This run uses the ASAP7 PDK with modified .lib files. The gates' delay, capacitance and power values were changed, so the results differ from those of the original ASAP7. The other PDK files (.lef, .gds, wire RC) are unchanged.

### src/rtl/task_output_packetizer_pkg.sv
// Shared definitions for the task output packetizer.
//   task_output_state_e : packetizer FSM states
//   DEF_*               : default parameter values
//   words_to_bytes()    : byte size of a packet of whole words
package task_output_packetizer_pkg;

    typedef enum logic [1:0] {
        S_LOAD  = 2'd0,
        S_START = 2'd1,
        S_SEND  = 2'd2
    } task_output_state_e;

    localparam int DEF_DATA_W  = 8;
    localparam int DEF_DEPTH   = 256;
    localparam int DEF_PKT_LEN = 256;
    localparam int DEF_SIZE_W  = 12;

    function automatic int unsigned words_to_bytes(input int unsigned words,
                                                   input int unsigned data_w);
        return words * (data_w / 8);
    endfunction

endpackage

### src/rtl/task_output_packetizer_fifo.sv
// Show-ahead synchronous FIFO: o_rdata is the head word whenever not empty.
// Ports:
//   i_clk, i_clr_n  : clock, synchronous active-low clear (pointers/count)
//   i_wr, i_wdata   : write strobe and data (ignored when full)
//   i_rd            : pop the head word (ignored when empty)
//   o_rdata         : head word
//   o_full, o_empty, o_count : occupancy status
module sync_fifo_showahead #(
    parameter int DATA_W = 8,
    parameter int DEPTH  = 256
) (
    input  logic                       i_clk,
    input  logic                       i_clr_n,
    input  logic                       i_wr,
    input  logic [DATA_W-1:0]          i_wdata,
    input  logic                       i_rd,
    output logic [DATA_W-1:0]          o_rdata,
    output logic                       o_full,
    output logic                       o_empty,
    output logic [$clog2(DEPTH):0]     o_count
);
    localparam int AW = $clog2(DEPTH);

    logic [DATA_W-1:0] mem_q [DEPTH];
    logic [AW-1:0]     wptr_q, wptr_d, rptr_q, rptr_d;
    logic [AW:0]       cnt_q, cnt_d;
    logic              do_wr, do_rd;

    always_comb begin
        do_wr  = i_wr && !o_full;
        do_rd  = i_rd && !o_empty;
        // DEPTH is a power of two, so the pointers wrap on their own
        wptr_d = wptr_q + AW'(do_wr);
        rptr_d = rptr_q + AW'(do_rd);
        cnt_d  = cnt_q + (AW+1)'(do_wr) - (AW+1)'(do_rd);
    end

    always_ff @(posedge i_clk) begin
        if (!i_clr_n) begin
            wptr_q <= '0;
            rptr_q <= '0;
            cnt_q  <= '0;
        end else begin
            wptr_q <= wptr_d;
            rptr_q <= rptr_d;
            cnt_q  <= cnt_d;
        end
    end

    // storage is not cleared; the pointers alone define what is valid
    always_ff @(posedge i_clk) begin
        if (do_wr && i_clr_n) mem_q[wptr_q] <= i_wdata;
    end

    assign o_rdata = mem_q[rptr_q];
    assign o_full  = (cnt_q == (AW+1)'(DEPTH));
    assign o_empty = (cnt_q == '0);
    assign o_count = cnt_q;

endmodule

### src/rtl/task_output_packetizer.sv
// Task output packetizer: buffers result words and sends them to the task
// manager as one packet when PKT_LEN words are collected or on i_flush.
// Ports:
//   i_clk, i_rst_n                 : clock, synchronous active-low reset
//   i_data, i_data_valid, i_flush  : result words from the task core
//   i_tmanager_ready               : manager accepts the current word
//   o_tanswer_ready, o_tdata,
//   o_tanswer_data_last            : packet beat, valid and last marker
//   o_packet_size_in_bytes         : byte size of the packet in flight, else 0
//   o_busy, o_full, o_drop         : status; o_drop pulses on discarded input
module task_output_packetizer
    import task_output_packetizer_pkg::*;
#(
    parameter int DATA_W  = DEF_DATA_W,
    parameter int DEPTH   = DEF_DEPTH,
    parameter int PKT_LEN = DEF_PKT_LEN,
    parameter int SIZE_W  = DEF_SIZE_W
) (
    input  logic              i_clk,
    input  logic              i_rst_n,
    input  logic [DATA_W-1:0] i_data,
    input  logic              i_data_valid,
    input  logic              i_flush,
    input  logic              i_tmanager_ready,
    output logic              o_tanswer_ready,
    output logic [DATA_W-1:0] o_tdata,
    output logic              o_tanswer_data_last,
    output logic [SIZE_W-1:0] o_packet_size_in_bytes,
    output logic              o_busy,
    output logic              o_full,
    output logic              o_drop
);
    localparam int CW = $clog2(DEPTH) + 1;

    task_output_state_e state_q, state_d;
    logic [CW-1:0]      wcnt_q, wcnt_d, rem_q, rem_d, wcnt_post;
    logic [SIZE_W-1:0]  size_q, size_d;
    logic               wr_en, beat, trigger;
    logic [DATA_W-1:0]  fifo_rdata;
    logic               fifo_full, fifo_empty;
    logic [CW-1:0]      fifo_count;

    sync_fifo_showahead #(
        .DATA_W (DATA_W),
        .DEPTH  (DEPTH)
    ) u_fifo (
        .i_clk   (i_clk),
        .i_clr_n (i_rst_n),
        .i_wr    (wr_en),
        .i_wdata (i_data),
        .i_rd    (beat),
        .o_rdata (fifo_rdata),
        .o_full  (fifo_full),
        .o_empty (fifo_empty),
        .o_count (fifo_count)
    );

    // handshake / trigger decode
    always_comb begin
        wr_en     = (state_q == S_LOAD) && i_data_valid && !fifo_full;
        beat      = (state_q == S_SEND) && i_tmanager_ready && !fifo_empty;
        // a write in the same cycle as a flush counts toward the packet
        wcnt_post = wcnt_q + CW'(wr_en);
        trigger   = (state_q == S_LOAD) &&
                    ((wr_en && (wcnt_post == CW'(PKT_LEN))) ||
                     (i_flush && (wcnt_post != '0)));
    end

    // state register
    always_ff @(posedge i_clk) begin
        if (!i_rst_n) state_q <= S_LOAD;
        else          state_q <= state_d;
    end

    // next state
    always_comb begin
        state_d = state_q;
        case (state_q)
            S_LOAD:  if (trigger) state_d = S_START;
            S_START: state_d = S_SEND;
            S_SEND:  if (beat && (rem_q == CW'(1))) state_d = S_LOAD;
            default: state_d = S_LOAD;
        endcase
    end

    // outputs
    always_comb begin
        o_tanswer_ready        = (state_q == S_SEND);
        o_tanswer_data_last    = (state_q == S_SEND) && (rem_q == CW'(1));
        o_tdata                = fifo_rdata;
        o_packet_size_in_bytes = size_q;
        o_busy                 = (state_q != S_LOAD);
        o_full                 = (fifo_count == CW'(DEPTH));
        // any valid word that was not written is lost
        o_drop                 = i_data_valid && !wr_en;
    end

    // word counter, remaining beats, size register
    always_comb begin
        wcnt_d = wcnt_q;
        rem_d  = rem_q;
        size_d = size_q;
        case (state_q)
            S_LOAD: wcnt_d = wcnt_post;
            S_START: begin
                rem_d  = wcnt_q;
                size_d = SIZE_W'(words_to_bytes(32'(wcnt_q), DATA_W));
                wcnt_d = '0;
            end
            S_SEND: begin
                if (beat) begin
                    rem_d = rem_q - CW'(1);
                    if (rem_q == CW'(1)) size_d = '0;
                end
            end
            default: ;
        endcase
    end

    always_ff @(posedge i_clk) begin
        if (!i_rst_n) begin
            wcnt_q <= '0;
            rem_q  <= '0;
            size_q <= '0;
        end else begin
            wcnt_q <= wcnt_d;
            rem_q  <= rem_d;
            size_q <= size_d;
        end
    end

endmodule

### config.mk
export PLATFORM = asap7
export DESIGN_NAME = task_output_packetizer
export DESIGN_NICKNAME = d
export VERILOG_FILES = /design/src/rtl/task_output_packetizer_pkg.sv /design/src/rtl/task_output_packetizer_fifo.sv /design/src/rtl/task_output_packetizer.sv
export SDC_FILE = /design/constraint.sdc
export NUM_CORES = 2
export LEC_CHECK = 0
export BC_NLDM_LIB_FILES = /design/modified/asap7sc7p5t_AO_RVT_FF_nldm_211120.lib /design/modified/asap7sc7p5t_INVBUF_RVT_FF_nldm_220122.lib /design/modified/asap7sc7p5t_OA_RVT_FF_nldm_211120.lib /design/modified/asap7sc7p5t_SIMPLE_RVT_FF_nldm_211120.lib /design/modified/asap7sc7p5t_SEQ_RVT_FF_nldm_220123.lib
export BUFFER_PORTS_ARGS = -buffer_cell BUFx2_ASAP7_75t_R
export CORE_UTILIZATION = 43
export CORNER = BC
export CTS_CLUSTER_SIZE = 10
export DETAILED_ROUTE_END_ITERATION = 6
export PLACE_DENSITY = 0.6
export SLEW_MARGIN = 20
export SYNTH_ARGS = -nofsm -noshare
export SYNTH_HDL_FRONTEND = slang
export SYNTH_HIERARCHICAL = 1
export SYNTH_MINIMUM_KEEP_SIZE = 0
export SYNTH_SLANG_ARGS = --single-unit
### constraint.sdc
# times in ps, capacitances in fF
create_clock -name i_clk -period 626 [get_ports i_clk]
set_input_delay 62.6 -clock i_clk [delete_from_list [all_inputs] [get_ports i_clk]]
set_output_delay 62.6 -clock i_clk [all_outputs]
set_load 0.5 [all_outputs]
### asap7_excerpts/config.mk
# Some lines of asap7/config.mk
# The design's config.mk overrides what is set with ?=.
export DONT_USE_CELLS          = *x1p*_ASAP7* *xp*_ASAP7*
export DONT_USE_CELLS          += SDF* ICG*
export PLACE_DENSITY ?= 0.60
export MIN_ROUTING_LAYER       ?= M2
export MIN_CLK_ROUTING_LAYER   ?= M4
export MAX_ROUTING_LAYER       ?= M7
### asap7_excerpts/tech.lef
# Some lines of asap7/lef/asap7_tech_1x_201209.lef
LAYER M1
  TYPE ROUTING ;
  DIRECTION VERTICAL ;
  PITCH 0.036 ;
  WIDTH 0.018 ;
END M1
LAYER M2
  TYPE ROUTING ;
  DIRECTION HORIZONTAL ;
  WIDTH 0.018 ;
  PITCH 0.045 0.036 ;
END M2
LAYER M3
  TYPE ROUTING ;
  DIRECTION VERTICAL ;
  PITCH 0.036 ;
  WIDTH 0.018 ;
END M3
LAYER M4
  TYPE ROUTING ;
  DIRECTION HORIZONTAL ;
  PITCH 0.048 ;
  WIDTH 0.024 ;
END M4
LAYER M5
  TYPE ROUTING ;
  DIRECTION VERTICAL ;
  PITCH 0.048 ;
  WIDTH 0.024 ;
END M5
LAYER M6
  TYPE ROUTING ;
  DIRECTION HORIZONTAL ;
  PITCH 0.064 ;
  WIDTH 0.032 ;
END M6
LAYER M7
  TYPE ROUTING ;
  DIRECTION VERTICAL ;
  PITCH 0.064 ;
  WIDTH 0.032 ;
  TYPE ROUTING ;
  DIRECTION VERTICAL ;
END M7
# Some lines of asap7/lef/asap7sc7p5t_28_R_1x_220121a.lef
SITE asap7sc7p5t
  CLASS CORE ;
  SIZE 0.054 BY 0.270 ;
END asap7sc7p5t
### asap7_excerpts/setRC.tcl
# Some lines of asap7/setRC.tcl
# Resistance in kohm and capacitance in fF, per um of wire. Final timing uses extracted values instead.
set_layer_rc -layer M2 -resistance 4.62311E-02 -capacitance 1.84542E-01
set_layer_rc -layer M3 -resistance 3.63251E-02 -capacitance 1.53955E-01
set_layer_rc -layer M4 -resistance 2.03083E-02 -capacitance 1.89434E-01
set_layer_rc -layer M5 -resistance 1.93005E-02 -capacitance 1.71593E-01
set_layer_rc -layer M6 -resistance 1.18619E-02 -capacitance 1.76146E-01
set_layer_rc -layer M7 -resistance 1.25311E-02 -capacitance 1.47030E-01
set_wire_rc -signal -resistance 3.23151E-02 -capacitance 1.73323E-01
set_wire_rc -clock -resistance 5.13971E-02 -capacitance 1.44549E-01
### asap7_excerpts/modified/cells.lib
/* modified .lib: these are not the original PDK's values */
/* An excerpt, not the whole library; the values are the modified ones that the flow read. Cells:
   for some kinds of gate, the type with the most instances after synthesis. Some cells of the worst
   setup path after layout are included. Some of that path's arcs have their delay table, with only
   the index points near the path's slews and loads. Where several tables fit an arc's edges, the
   slowest sets its delay; tables that set no delay on this path are left out. The other tables are
   samples, cut to their first index points. All files have the units and conditions of the first.
   Everything else is left out. */
/* /design/modified/asap7sc7p5t_AO_RVT_FF_nldm_211120.lib (modified) */
library (asap7sc7p5t_AO_RVT_FF_nldm_211120) {
  delay_model : table_lookup;
  capacitive_load_unit (1,ff);
  leakage_power_unit : "1pW";
  time_unit : "1ps";
  voltage_unit : "1V";
  input_threshold_pct_fall : 50;
  input_threshold_pct_rise : 50;
  nom_voltage : 0.77;
  output_threshold_pct_fall : 50;
  output_threshold_pct_rise : 50;
  slew_lower_threshold_pct_fall : 10;
  slew_lower_threshold_pct_rise : 10;
  slew_upper_threshold_pct_fall : 90;
  slew_upper_threshold_pct_rise : 90;
  lu_table_template (delay_template_7x7_x1) {
    variable_1 : input_net_transition;
    variable_2 : total_output_net_capacitance;
  }
  cell (AO21x1_ASAP7_75t_R) {
    area : 0.08748;
    leakage_power () {
      value : 63.1516;
    }
    pin (Y) {
      direction : output;
      function : "(A1 * A2) + (B)";
      timing () {
        related_pin : "B";
        timing_sense : positive_unate;
        timing_type : combinational;
        when : "(!A1 * A2)";
        cell_fall (delay_template_7x7_x1) {
          index_1 ("10, 20, 40");
          index_2 ("1.44, 2.88");
          values ( \
            "19.7482, 23.8319", \
            "22.0274, 26.1357", \
            "25.6016, 29.7944" \
          );
        }
      }
    }
    pin (A1) {
      direction : input;
      capacitance : 0.465006;
    }
    pin (A2) {
      direction : input;
      capacitance : 0.47563;
    }
    pin (B) {
      direction : input;
      capacitance : 0.475847;
    }
  }
}
/* /design/modified/asap7sc7p5t_INVBUF_RVT_FF_nldm_220122.lib (modified) */
library (asap7sc7p5t_INVBUF_RVT_FF_nldm_211120) {
  lu_table_template (delay_template_7x7_x1) {
    variable_1 : input_net_transition;
    variable_2 : total_output_net_capacitance;
  }
  cell (BUFx2_ASAP7_75t_R) {
    area : 0.0729;
    leakage_power () {
      value : 113.942;
    }
    pin (Y) {
      direction : output;
      function : "A";
    }
    pin (A) {
      direction : input;
      capacitance : 0.421241;
    }
  }
  cell (BUFx6f_ASAP7_75t_R) {
    area : 0.1458;
    pin (Y) {
      direction : output;
      function : "A";
      timing () {
        related_pin : "A";
        timing_sense : positive_unate;
        timing_type : combinational;
        cell_fall (delay_template_7x7_x1) {
          index_1 ("10, 20, 40");
          index_2 ("2.88, 5.76, 11.52");
          values ( \
            "22.4534, 25.1733, 29.8116", \
            "27.6202, 30.3823, 34.9356", \
            "35.0359, 37.9512, 42.7157" \
          );
        }
      }
    }
    pin (A) {
      direction : input;
      capacitance : 0.973207;
    }
  }
  cell (INVx1_ASAP7_75t_R) {
    area : 0.04374;
    leakage_power () {
      value : 29.0284;
    }
    pin (Y) {
      direction : output;
      function : "!A";
      timing () {
        related_pin : "A";
        timing_sense : negative_unate;
        timing_type : combinational;
        cell_rise (delay_template_7x7_x1) {
          index_1 ("5, 10");
          index_2 ("0.72, 1.44, 2.88");
          values ( \
            "9.16355, 12.6479, 19.4707", \
            "11.7713, 15.6149, 22.407" \
          );
        }
      }
    }
    pin (A) {
      direction : input;
      capacitance : 0.485438;
    }
  }
}
/* /design/modified/asap7sc7p5t_OA_RVT_FF_nldm_211120.lib (modified) */
library (asap7sc7p5t_OA_RVT_FF_nldm_211120) {
  lu_table_template (delay_template_7x7_x1) {
    variable_1 : input_net_transition;
    variable_2 : total_output_net_capacitance;
  }
  power_lut_template (power_template_7x7_x1) {
    variable_1 : input_transition_time;
    variable_2 : total_output_net_capacitance;
  }
  cell (OA21x2_ASAP7_75t_R) {
    area : 0.10206;
    leakage_power () {
      value : 92.3465;
    }
    pin (Y) {
      direction : output;
      function : "(A1 * B) + (A2 * B)";
      timing () {
        related_pin : "A2";
        timing_sense : positive_unate;
        timing_type : combinational;
        cell_fall (delay_template_7x7_x1) {
          index_1 ("5, 10, 20");
          index_2 ("1.44, 2.88");
          values ( \
            "20.9446, 24.026", \
            "22.677, 25.6952", \
            "26.3969, 29.4297" \
          );
        }
      }
      internal_power () {
        related_pin : "B";
        when : "(!A1 * A2)";
        rise_power (power_template_7x7_x1) {
          index_1 ("5, 10, 20");
          index_2 ("1.44, 2.88");
          values ( \
            "0.256476, 0.268345", \
            "0.249507, 0.260588", \
            "0.243889, 0.251819" \
          );
        }
      }
    }
    pin (A1) {
      direction : input;
      capacitance : 0.643091;
    }
    pin (A2) {
      direction : input;
      capacitance : 0.67443;
    }
    pin (B) {
      direction : input;
      capacitance : 0.661774;
    }
  }
}
/* /design/modified/asap7sc7p5t_SIMPLE_RVT_FF_nldm_211120.lib (modified) */
library (asap7sc7p5t_SIMPLE_RVT_FF_nldm_250407) {
  lu_table_template (delay_template_7x7) {
    variable_1 : input_net_transition;
    variable_2 : total_output_net_capacitance;
  }
  power_lut_template (power_template_7x7) {
    variable_1 : input_transition_time;
    variable_2 : total_output_net_capacitance;
  }
  cell (AND2x2_ASAP7_75t_R) {
    area : 0.08748;
    cell_leakage_power : 112.409;
    leakage_power () {
      value : 112.409;
    }
    pin (Y) {
      direction : output;
      function : "(A * B)";
    }
    pin (A) {
      direction : input;
      capacitance : 0.571182;
    }
    pin (B) {
      direction : input;
      capacitance : 0.582781;
    }
  }
  cell (AND4x2_ASAP7_75t_R) {
    area : 0.11664;
    pin (Y) {
      direction : output;
      function : "(A * B * C * D)";
      timing () {
        related_pin : "D";
        timing_sense : positive_unate;
        timing_type : combinational;
        cell_fall (delay_template_7x7) {
          index_1 ("10, 20");
          index_2 ("2.88, 5.76");
          values ( \
            "21.0809, 25.5924", \
            "25.026, 29.5478" \
          );
        }
      }
    }
    pin (A) {
      direction : input;
      capacitance : 0.663416;
    }
    pin (B) {
      direction : input;
      capacitance : 0.619778;
    }
    pin (C) {
      direction : input;
      capacitance : 0.617481;
    }
    pin (D) {
      direction : input;
      capacitance : 0.635389;
    }
  }
  cell (FAx1_ASAP7_75t_R) {
    area : 0.20412;
    cell_leakage_power : 168.699;
    leakage_power () {
      value : 168.699;
    }
    pin (CON) {
      direction : output;
      function : "(!A * !B) + (!A * !CI) + (!B * !CI)";
      timing () {
        related_pin : "A";
        timing_sense : negative_unate;
        timing_type : combinational;
        cell_rise (delay_template_7x7) {
          index_1 ("5, 10");
          index_2 ("0.72, 1.44");
          values ( \
            "24.5807, 31.1955", \
            "26.9507, 33.5877" \
          );
        }
      }
    }
    pin (SN) {
      direction : output;
      function : "(A * B * !CI) + (A * !B * CI) + (!A * B * CI) + (!A * !B * !CI)";
    }
    pin (A) {
      direction : input;
      capacitance : 1.67549;
    }
    pin (B) {
      direction : input;
      capacitance : 1.83842;
    }
    pin (CI) {
      direction : input;
      capacitance : 1.35406;
    }
  }
  cell (NAND2x1_ASAP7_75t_R) {
    area : 0.08748;
    cell_leakage_power : 101.502;
    leakage_power () {
      value : 101.502;
    }
    pin (Y) {
      direction : output;
      function : "(!A) + (!B)";
      timing () {
        related_pin : "A";
        timing_sense : negative_unate;
        timing_type : combinational;
        cell_rise (delay_template_7x7) {
          index_1 ("5, 10, 20");
          index_2 ("0.72, 1.44, 2.88");
          values ( \
            "12.7181, 16.0018, 22.3849", \
            "15.4061, 18.7094, 25.136", \
            "20.1627, 24.0931, 30.773" \
          );
        }
      }
      internal_power () {
        related_pin : "B";
        rise_power (power_template_7x7) {
          index_1 ("5, 10");
          index_2 ("0.72, 1.44, 2.88");
          values ( \
            "0.419567, 0.458722, 0.494549", \
            "0.38267, 0.416641, 0.456155" \
          );
        }
      }
    }
    pin (A) {
      direction : input;
      capacitance : 0.841604;
    }
    pin (B) {
      direction : input;
      capacitance : 0.842829;
    }
  }
  cell (NOR2x1_ASAP7_75t_R) {
    area : 0.08748;
    cell_leakage_power : 42.6618;
    leakage_power () {
      value : 42.6618;
    }
    pin (Y) {
      direction : output;
      function : "(!A * !B)";
      timing () {
        related_pin : "A";
        timing_sense : negative_unate;
        timing_type : combinational;
        cell_rise (delay_template_7x7) {
          index_1 ("5, 10, 20");
          index_2 ("0.72, 1.44");
          values ( \
            "12.6306, 16.1471", \
            "14.8993, 18.5281", \
            "17.8221, 22.1486" \
          );
        }
      }
    }
    pin (A) {
      direction : input;
      capacitance : 1.1657;
    }
    pin (B) {
      direction : input;
      capacitance : 1.18148;
    }
  }
  cell (OR2x2_ASAP7_75t_R) {
    area : 0.08748;
    cell_leakage_power : 126.023;
    leakage_power () {
      value : 126.023;
    }
    pin (Y) {
      direction : output;
      function : "(A) + (B)";
      timing () {
        related_pin : "A";
        timing_sense : positive_unate;
        timing_type : combinational;
        cell_rise (delay_template_7x7) {
          index_1 ("5, 10, 20");
          index_2 ("1.44, 2.88, 5.76");
          values ( \
            "15.8549, 18.4693, 23.0781", \
            "17.5873, 20.1949, 24.8123", \
            "20.8523, 23.4599, 28.065" \
          );
        }
      }
    }
    pin (A) {
      direction : input;
      capacitance : 0.574119;
    }
    pin (B) {
      direction : input;
      capacitance : 0.572042;
    }
  }
  cell (TIELOx1_ASAP7_75t_R) {
    area : 0.04374;
    cell_leakage_power : 2.03477;
    leakage_power () {
      value : 2.03477;
    }
    pin (L) {
      direction : output;
      function : "0";
    }
  }
  cell (XNOR2x2_ASAP7_75t_R) {
    area : 0.16038;
    cell_leakage_power : 128.123;
    leakage_power () {
      value : 128.123;
    }
    pin (Y) {
      direction : output;
      function : "(A * B) + (!A * !B)";
      timing () {
        related_pin : "A";
        timing_sense : non_unate;
        timing_type : combinational;
        cell_rise (delay_template_7x7) {
          index_1 ("5, 10");
          index_2 ("1.44, 2.88, 5.76");
          values ( \
            "34.0059, 37.7244, 44.4005", \
            "35.9007, 39.6281, 46.2975" \
          );
        }
      }
    }
    pin (A) {
      direction : input;
      capacitance : 1.11471;
    }
    pin (B) {
      direction : input;
      capacitance : 1.04477;
    }
  }
}
/* /design/modified/asap7sc7p5t_SEQ_RVT_FF_nldm_220123.lib (modified) */
library (asap7sc7p5t_SEQ_RVT_FF_nldm_220123) {
  lu_table_template (delay_template_7x7) {
    variable_1 : input_net_transition;
    variable_2 : total_output_net_capacitance;
  }
  power_lut_template (passive_power_template_7x1) {
    variable_1 : input_transition_time;
  }
  cell (DFFHQNx1_ASAP7_75t_R) {
    area : 0.2916;
    leakage_power () {
      value : 192.893;
    }
    pin (QN) {
      direction : output;
      function : "IQN";
    }
    pin (CLK) {
      direction : input;
      capacitance : 0.490689;
      internal_power () {
        when : "(!D * !QN)";
        fall_power (passive_power_template_7x1) {
          index_1 ("5, 10");
          values ( \
            "1.10951, 1.10055" \
          );
        }
      }
    }
    pin (D) {
      direction : input;
      capacitance : 0.584069;
    }
    ff (IQN,IQNN) {
      clocked_on : "CLK";
      next_state : "!D";
    }
  }
  cell (DFFHQNx3_ASAP7_75t_R) {
    area : 0.32076;
    pin (QN) {
      direction : output;
      function : "IQN";
      timing () {
        related_pin : "CLK";
        timing_sense : non_unate;
        timing_type : rising_edge;
        cell_fall (delay_template_7x7) {
          index_1 ("10, 20");
          index_2 ("11.52, 23.04, 46.08");
          values ( \
            "97.9321, 117.087, 148.73", \
            "102.113, 121.239, 152.906" \
          );
        }
      }
    }
    pin (CLK) {
      direction : input;
      capacitance : 0.490844;
    }
    pin (D) {
      direction : input;
      capacitance : 0.584343;
    }
    ff (IQN,IQNN) {
      clocked_on : "CLK";
      next_state : "!D";
    }
  }
}
The following results are with the modified .lib, not the original.
After elaboration in Yosys (flattened, before gate mapping)
Memories as Yosys holds them, arrays and structs flattened. A register that Yosys moved wholly into a read port is not among the register bits.
Cells that the tools add are included.
Widths: inputs -> output; s select.

operators by class
  $add $sub $neg = 6
  eq/ne operators = 9
  multiplexer cells = 12
  reduce and logical (&&, ||, !) cells = 26

operators by type and width
  cell                 count
  $pmux 9 s2           2
  $mux 12              2
  $pmux 12 s2          1
  $add 9x1->9          2
  $eq 9x9->1 const B   2
  $add 8x1->8          2
  $logic_and 1x1->1    13
  $eq 9x1->1 const B   1
  $logic_not 9->1      1
  $mux 9               1
  $reduce_bool 9->1    1
  $sub 9x1->9          1
  $sub 9x1->9 const B  1
  $mux 8               1
  $ne 2x1->1 const B   3
  $pmux 2 s3           1
  $reduce_bool 2->1    3
  $mux 2               2
  $reduce_and 2->1     2
  $logic_not 1->1      3
  $reduce_and 3->1     1
  $eq 2x1->1 const B   1
  $eq 2x2->1 const B   1
  $logic_not 2->1      1
  other kinds (3)      4

word-level totals
  register bits = 57
  memory bits (writable) = 2048
  input port bits = 13
  memories kept = 1

memories
  name          words  bits a word  rd ports  clocked after memory_dff  wr ports  line                               text
  u_fifo.mem_q  256    8            1         1                         1         task_output_packetizer_fifo.sv:24  logic [DATA_W-1:0] mem_q [DEPTH];

Longest topological paths before layout
  depth in word-level cells = 10
  depth in mapped cells = 18

Cells and area by module
Netlist, hierarchy kept.

modules (own cells, without submodules)
  module                  instances  cells an instance  area each (µm²)  seq. area each (µm²)
  sync_fifo_showahead     1          11094              1467.258         604.487
  task_output_packetizer  1          244                27.775           8.456

Worst setup path after synthesis
No wires, ideal clock.

  path type = flip-flop to flip-flop
  from = reg u_fifo.cnt_q[6] (netlist: u_fifo/o_count[6])
  to = reg u_fifo.cnt_q[6] (netlist: u_fifo/o_count[6])
  library setup time = 23.1 ps
  arrival time = 565.6 ps
  required time = 602.9 ps
  slack = 37.4 ps
  stages on the path, launching flop included = 19
  period minus slack after synthesis = 588.6 ps
  cell sequence = DFFHQNx1 -> BUFx6f -> AND4x1 -> AND4x2 -> INVx1 -> AND3x1 -> BUFx2 -> BUFx2 -> AND2x2 -> XOR2x2 -> NOR2x1 -> FAx1 -> OR3x1 -> OA21x2 -> OA21x2 -> OR3x1 -> NAND2x1 -> XNOR2x2 -> AND2x2

between the ends
  cells in the longest elaborated chain, start to end = 6

ends and longest elaborated chain
  what                      line                               text
  start: declaration        task_output_packetizer_fifo.sv:26  logic [AW:0] cnt_q, cnt_d;
  start signal: assignment  task_output_packetizer_fifo.sv:46  cnt_q <= cnt_d;
  $eq 9x9->1                task_output_packetizer_fifo.sv:56  assign o_full = (cnt_q == (AW+1)'(DEPTH));
  net fifo_full             task_output_packetizer.sv:40       logic fifo_full, fifo_empty;
  $logic_not 1->1           task_output_packetizer.sv:60       wr_en = (state_q == S_LOAD) && i_data_valid && !fifo_full;
  $logic_and 1x1->1         task_output_packetizer.sv:60
  net wr_en                 task_output_packetizer.sv:38       logic wr_en, beat, trigger;
  $logic_and 1x1->1         task_output_packetizer_fifo.sv:30  do_wr = i_wr && !o_full;
  $add 9x1->9               task_output_packetizer_fifo.sv:35  cnt_d = cnt_q + (AW+1)'(do_wr) - (AW+1)'(do_rd);
  $sub 9x1->9               task_output_packetizer_fifo.sv:35

The timed path passes the listed nets, and every way through them passes these cells.
A chain may end at the register's enable or synchronous reset.

Cells and area after synthesis, for the excerpt's cell types
cells by type
  cell type                      count  total area (µm²)
  NAND2x1                        2450   214.326
  DFFHQNx1                       2102   612.943
  OA21x2                         1990   203.099
  BUFx2                          808    58.903
  INVx1                          539    23.576
  OR2x2                          528    46.189
  AO21x1                         489    42.778
  AND2x2                         263    23.007
  BUFx6f                         146    21.287
  NOR2x1                         71     6.211
  XNOR2x2                        13     2.085
  AND4x2                         3      0.350
  FAx1                           1      0.204
  TIELOx1                        1      0.044
  types not in the excerpt (39)  1934   240.031
  total                          11338  1495.033

Slew, load and delay along the final worst setup path
Loads are pin plus wire capacitance. Wire resistance can move a delay away from a plain table lookup.

launch
  path type = flip-flop to output port
  clock arrival at the launching flip-flop = 157.9 ps

arc by arc
  cell type  pins     edge in and out  wire delay to the input (ps)  input slew (ps)  load (fF)  cell delay (ps)
  DFFHQNx3   CLK->QN  rise->fall       0.0                           16.4             11.52      100.4
  BUFx12f    A->Y     fall->fall       0.3                           57.8             8.63       41.2
  BUFx6f     A->Y     fall->fall       2.0                           18.0             9.39       30.6
  BUFx12f    A->Y     fall->fall       4.3                           25.1             44.50      37.5
  OA211x2    C->Y     fall->fall       25.6                          90.5             1.26       65.7
  OA21x2     A2->Y    fall->fall       0.1                           15.8             1.33       24.6
  OA221x2    A1->Y    fall->fall       0.2                           13.3             2.42       37.1
  AO21x1     B->Y     fall->fall       0.6                           17.5             2.58       24.4
  OA22x2     B1->Y    fall->fall       0.8                           19.2             3.02       30.6
  AND4x2     D->Y     fall->fall       0.8                           17.1             3.50       24.4
  BUFx2      A->Y     fall->fall       1.2                           15.4             0.74       26.3

end of the path
  arrival time = 636.6 ps
  required time = 563.4 ps
  slack = -73.2 ps

The following results are with the modified .lib, not the original.
==> impl_metrics.env <==
export IMPL_drv_slew=0
export IMPL_start_kind="register"
export IMPL_worstSetupPathType="reg -> out"
export IMPL_place_ws_ps=55.4
export IMPL_layout_drive_gt1_share_pct=39.8
export IMPL_post_route_period_util_pct=112
export IMPL_rsz0062_at_grt="yes"
export IMPL_cts_path_max_buffers=4
export IMPL_max_cap_viol_count=0
export IMPL_r2r_cells=16
export IMPL_fin_nets=10800
export IMPL_period_minus_slack_ps=699
export IMPL_antenna_cells=0
export IMPL_grt_pass1_vias=87200
export IMPL_gp_congestion=0.589
export IMPL_reg2reg_setup_slack_ps=65
export IMPL_root_buffer="BUFx16f"
export IMPL_port_buffers=34
export IMPL_placed_cell_area_sq_mm=0.00143
export IMPL_cts_htree_levels=4
export IMPL_fp_row_count=218
export IMPL_die_area_sq_mm=0.00372
export IMPL_ys_types=53
export IMPL_detailroute_via_count=102000
export IMPL_grtUsageTotal_pct=12.5
export IMPL_crit_path_end_kind="output pin"
export IMPL_reg2reg_from="state_q[1]"
export IMPL_worst_slack_ps=-73.2
export IMPL_final_antenna_net_count=0
export IMPL_violations="setup timing"
export IMPL_synth_seq_cells=2102
export IMPL_grt_overflow=0
export IMPL_initial_core_util_pct=43.1
export IMPL_vias_per_cell=8.95
export IMPL_synth_area_top_cells="DFFHQNx1 (41%), NAND2x1 (14%), OA21x2 (14%), OA211x2 (4.9%), BUFx2 (3.9%)"
export IMPL_grt_first_pass_wirelength_um=56700
export IMPL_core_sq_mm=0.00347
export IMPL_synth_ff_type="DFFHQNx1"
export IMPL_maxSlewHeadroom_pct=26.1
export IMPL_avgSynthCellArea_sq_um=0.132
export IMPL_max_slew_worst_pin_slew_ps=236
export IMPL_cp_max_fo=50
export IMPL_seq_area_frac_synth_pct=41.0
export IMPL_setup_worst_path_end="o_tdata[4]"
export IMPL_syn2layout_area_growth_pct=4.33
export IMPL_whs_ps=23.0
export IMPL_die_w_um=61.0
export IMPL_synth_cells=11300
export IMPL_setup_viol=8
export IMPL_synth_warnings=33
export IMPL_ir_drop_v=0.00457
export IMPL_fin_skew_ps=17.5
export IMPL_power_w=0.0162
export IMPL_critical_path_arrival_ps=637
export IMPL_yosys_area_top_type="DFFHQNx1"
export IMPL_stdcell_area_sq_mm=0.00156
export IMPL_final_cells=11400
export IMPL_async_reset_ff_share_pct=0
export IMPL_clock_latency_ps=164
export IMPL_dp_cells=11000
export IMPL_cp_startpoint="u_fifo/rptr_q[1]"
export IMPL_syn_cell_area_sq_mm=0.00150
export IMPL_drt_iter0_markers=2202
export IMPL_wire_per_inst_um=3.56
export IMPL_powerDensity_mw_per_mm2=10400
export IMPL_drtPass1Iterations=6
export IMPL_fmax_mhz=1430
export IMPL_hold_viol_final=0
export IMPL_cts_buffers=232
export IMPL_hpwl_um=24300
export IMPL_cts_tree="built"
export IMPL_crit_required_ps=563
export IMPL_dieHeight_um=61.0
export IMPL_grt_max_degree=76
export IMPL_r2r_end="u_fifo/o_count[6]"
export IMPL_totalWireLength_um=40700
export IMPL_min_delay_start="i_data[2]"
export IMPL_status="finished, violations left"
export IMPL_clkSinkCount=2102
export IMPL_p_leak_nw=1370
export IMPL_clk_pin_slew_ps=16
export IMPL_ios=38
export IMPL_route_detailed_drc=0
export IMPL_worstHoldPathType="in -> reg"
export IMPL_synth_top_area_share_pct=41.0
## sequential cells by signal (all words and copies together), names as in the netlist
| signal | count |
|---|---|
| state_q | 2 |
| u_fifo/mem_q | 2048 |
| u_fifo/wptr_q | 8 |
| wcnt_q | 9 |
| u_fifo/o_count | 9 |
| o_packet_size_in_bytes | 9 |
| rem_q | 9 |
| u_fifo/rptr_q | 8 |
## repair_timing
action / in CTS / in global routing
endpoints found under the hold margin: 433 / 2
setup endpoints to repair: 8 / 8
setup buffers: 22 / 17
pin swaps: 3 / 23
gates cloned: 33 / 12
hold buffers: 43 / 1
## per-layer routing
layer / track usage, % / up-vias / routed length [um]
M3: 25.0 / 6479 / 19200
M2: 30.2 / 58600 / 15700
M5: 2.01 / 4 / 934
M7: 0.136 / - / 51
M6: 0.0363 / 4 / 7
M4: 3.76 / 587 / 4860
M1: - / 36800 / -
## cells in the mapped netlist, types with 54 or more instances
cell type	n
AND3x1	93
NOR2x1	71
AND4x1	160
BUFx12f	56
OA211x2	628
AOI211x1	158
BUFx3	149
OA21x2	1990
OAI21x1	163
DFFHQNx1	2102
AND2x2	263
NAND2x1	2450
INVx1	539
BUFx2	808
OR4x1	114
AO221x1	63
BUFx6f	146
BUFx4f	63
OR2x2	528
OA33x2	54
AO21x1	489
## cell usage in the layout (no fill, tap or decap), types with 153 or more instances in the layout
| master | Yosys | final |
|---|---|---|
| AOI211x1 | 158 | 158 |
| OA211x2 | 628 | 628 |
| OA21x2 | 1990 | 1990 |
| OR2x2 | 528 | 528 |
| AND2x2 | 263 | 260 |
| BUFx24 | 0 | 219 |
| AO21x1 | 489 | 487 |
| INVx1 | 539 | 535 |
| AND4x1 | 160 | 153 |
| OAI21x1 | 163 | 163 |
| DFFHQNx1 | 2102 | 2097 |
| NAND2x1 | 2450 | 2447 |
## layout make-up
cell class                 count  area, sq um
clock inverter                 8         2.61
inverter                     550         24.7
tie                            3        0.131
timing repair buffer         404         53.6
timing repair inverter         3        0.496
sequential                  2102          613
tap                          656         19.1
multi-input combinational   7462          743
fill                       16000         1910
clock buffer                 260          103
## worst min path at each step
stage / endpoint / slack (ps) / cells after the start
after floorplan: u_fifo/mem_q[175][6] / 47 / 1
after global placement: u_fifo/mem_q[175][6] / 49 / 1
after detailed placement: u_fifo/mem_q[249][6] / 49 / 1
after CTS: u_fifo/mem_q[82][2] / 0.5 / 4
after global routing: u_fifo/mem_q[167][2] / 9 / 5
final: u_fifo/mem_q[167][2] / 23 / 5
## through the flow
step	util, %	TNS [ps]
after floorplan	-	0
after global placement	41.2	0
after detailed placement	41.2	0
after CTS	44.8	-679
after global routing	45.0	-670
final	45.0	-558
## worst max-delay path, cell delays in order, from the launching register on
cell and delay, ps:
DFFHQNx3 100, BUFx12f 41, BUFx6f 31, BUFx12f 38, OA211x2 66, OA21x2 25, OA221x2 37, AO21x1 24
OA22x2 31, AND4x2 24, BUFx2 26
## logic make-up after synthesis
logic type                 share of synthesized area, %
buffers and inverters                              9.34
AOI/OAI and AO/OA                                  26.9
other                                           0.00293
and+or+nand+nor                                    22.6
adders and majority gates                        0.0137
DFF                                                41.0
xor gates and xnor gates                          0.150
## report_power, final
| part | internal, W | switching (W) | leakage, nW |
|---|---|---|---|
| sequential | 0.00780 | 0.0000357 | 345 |
| combinational | 0.000581 | 0.000618 | 883 |
| clock | 0.00523 | 0.00192 | 141 |
Power figures use the tool's default switching activity.
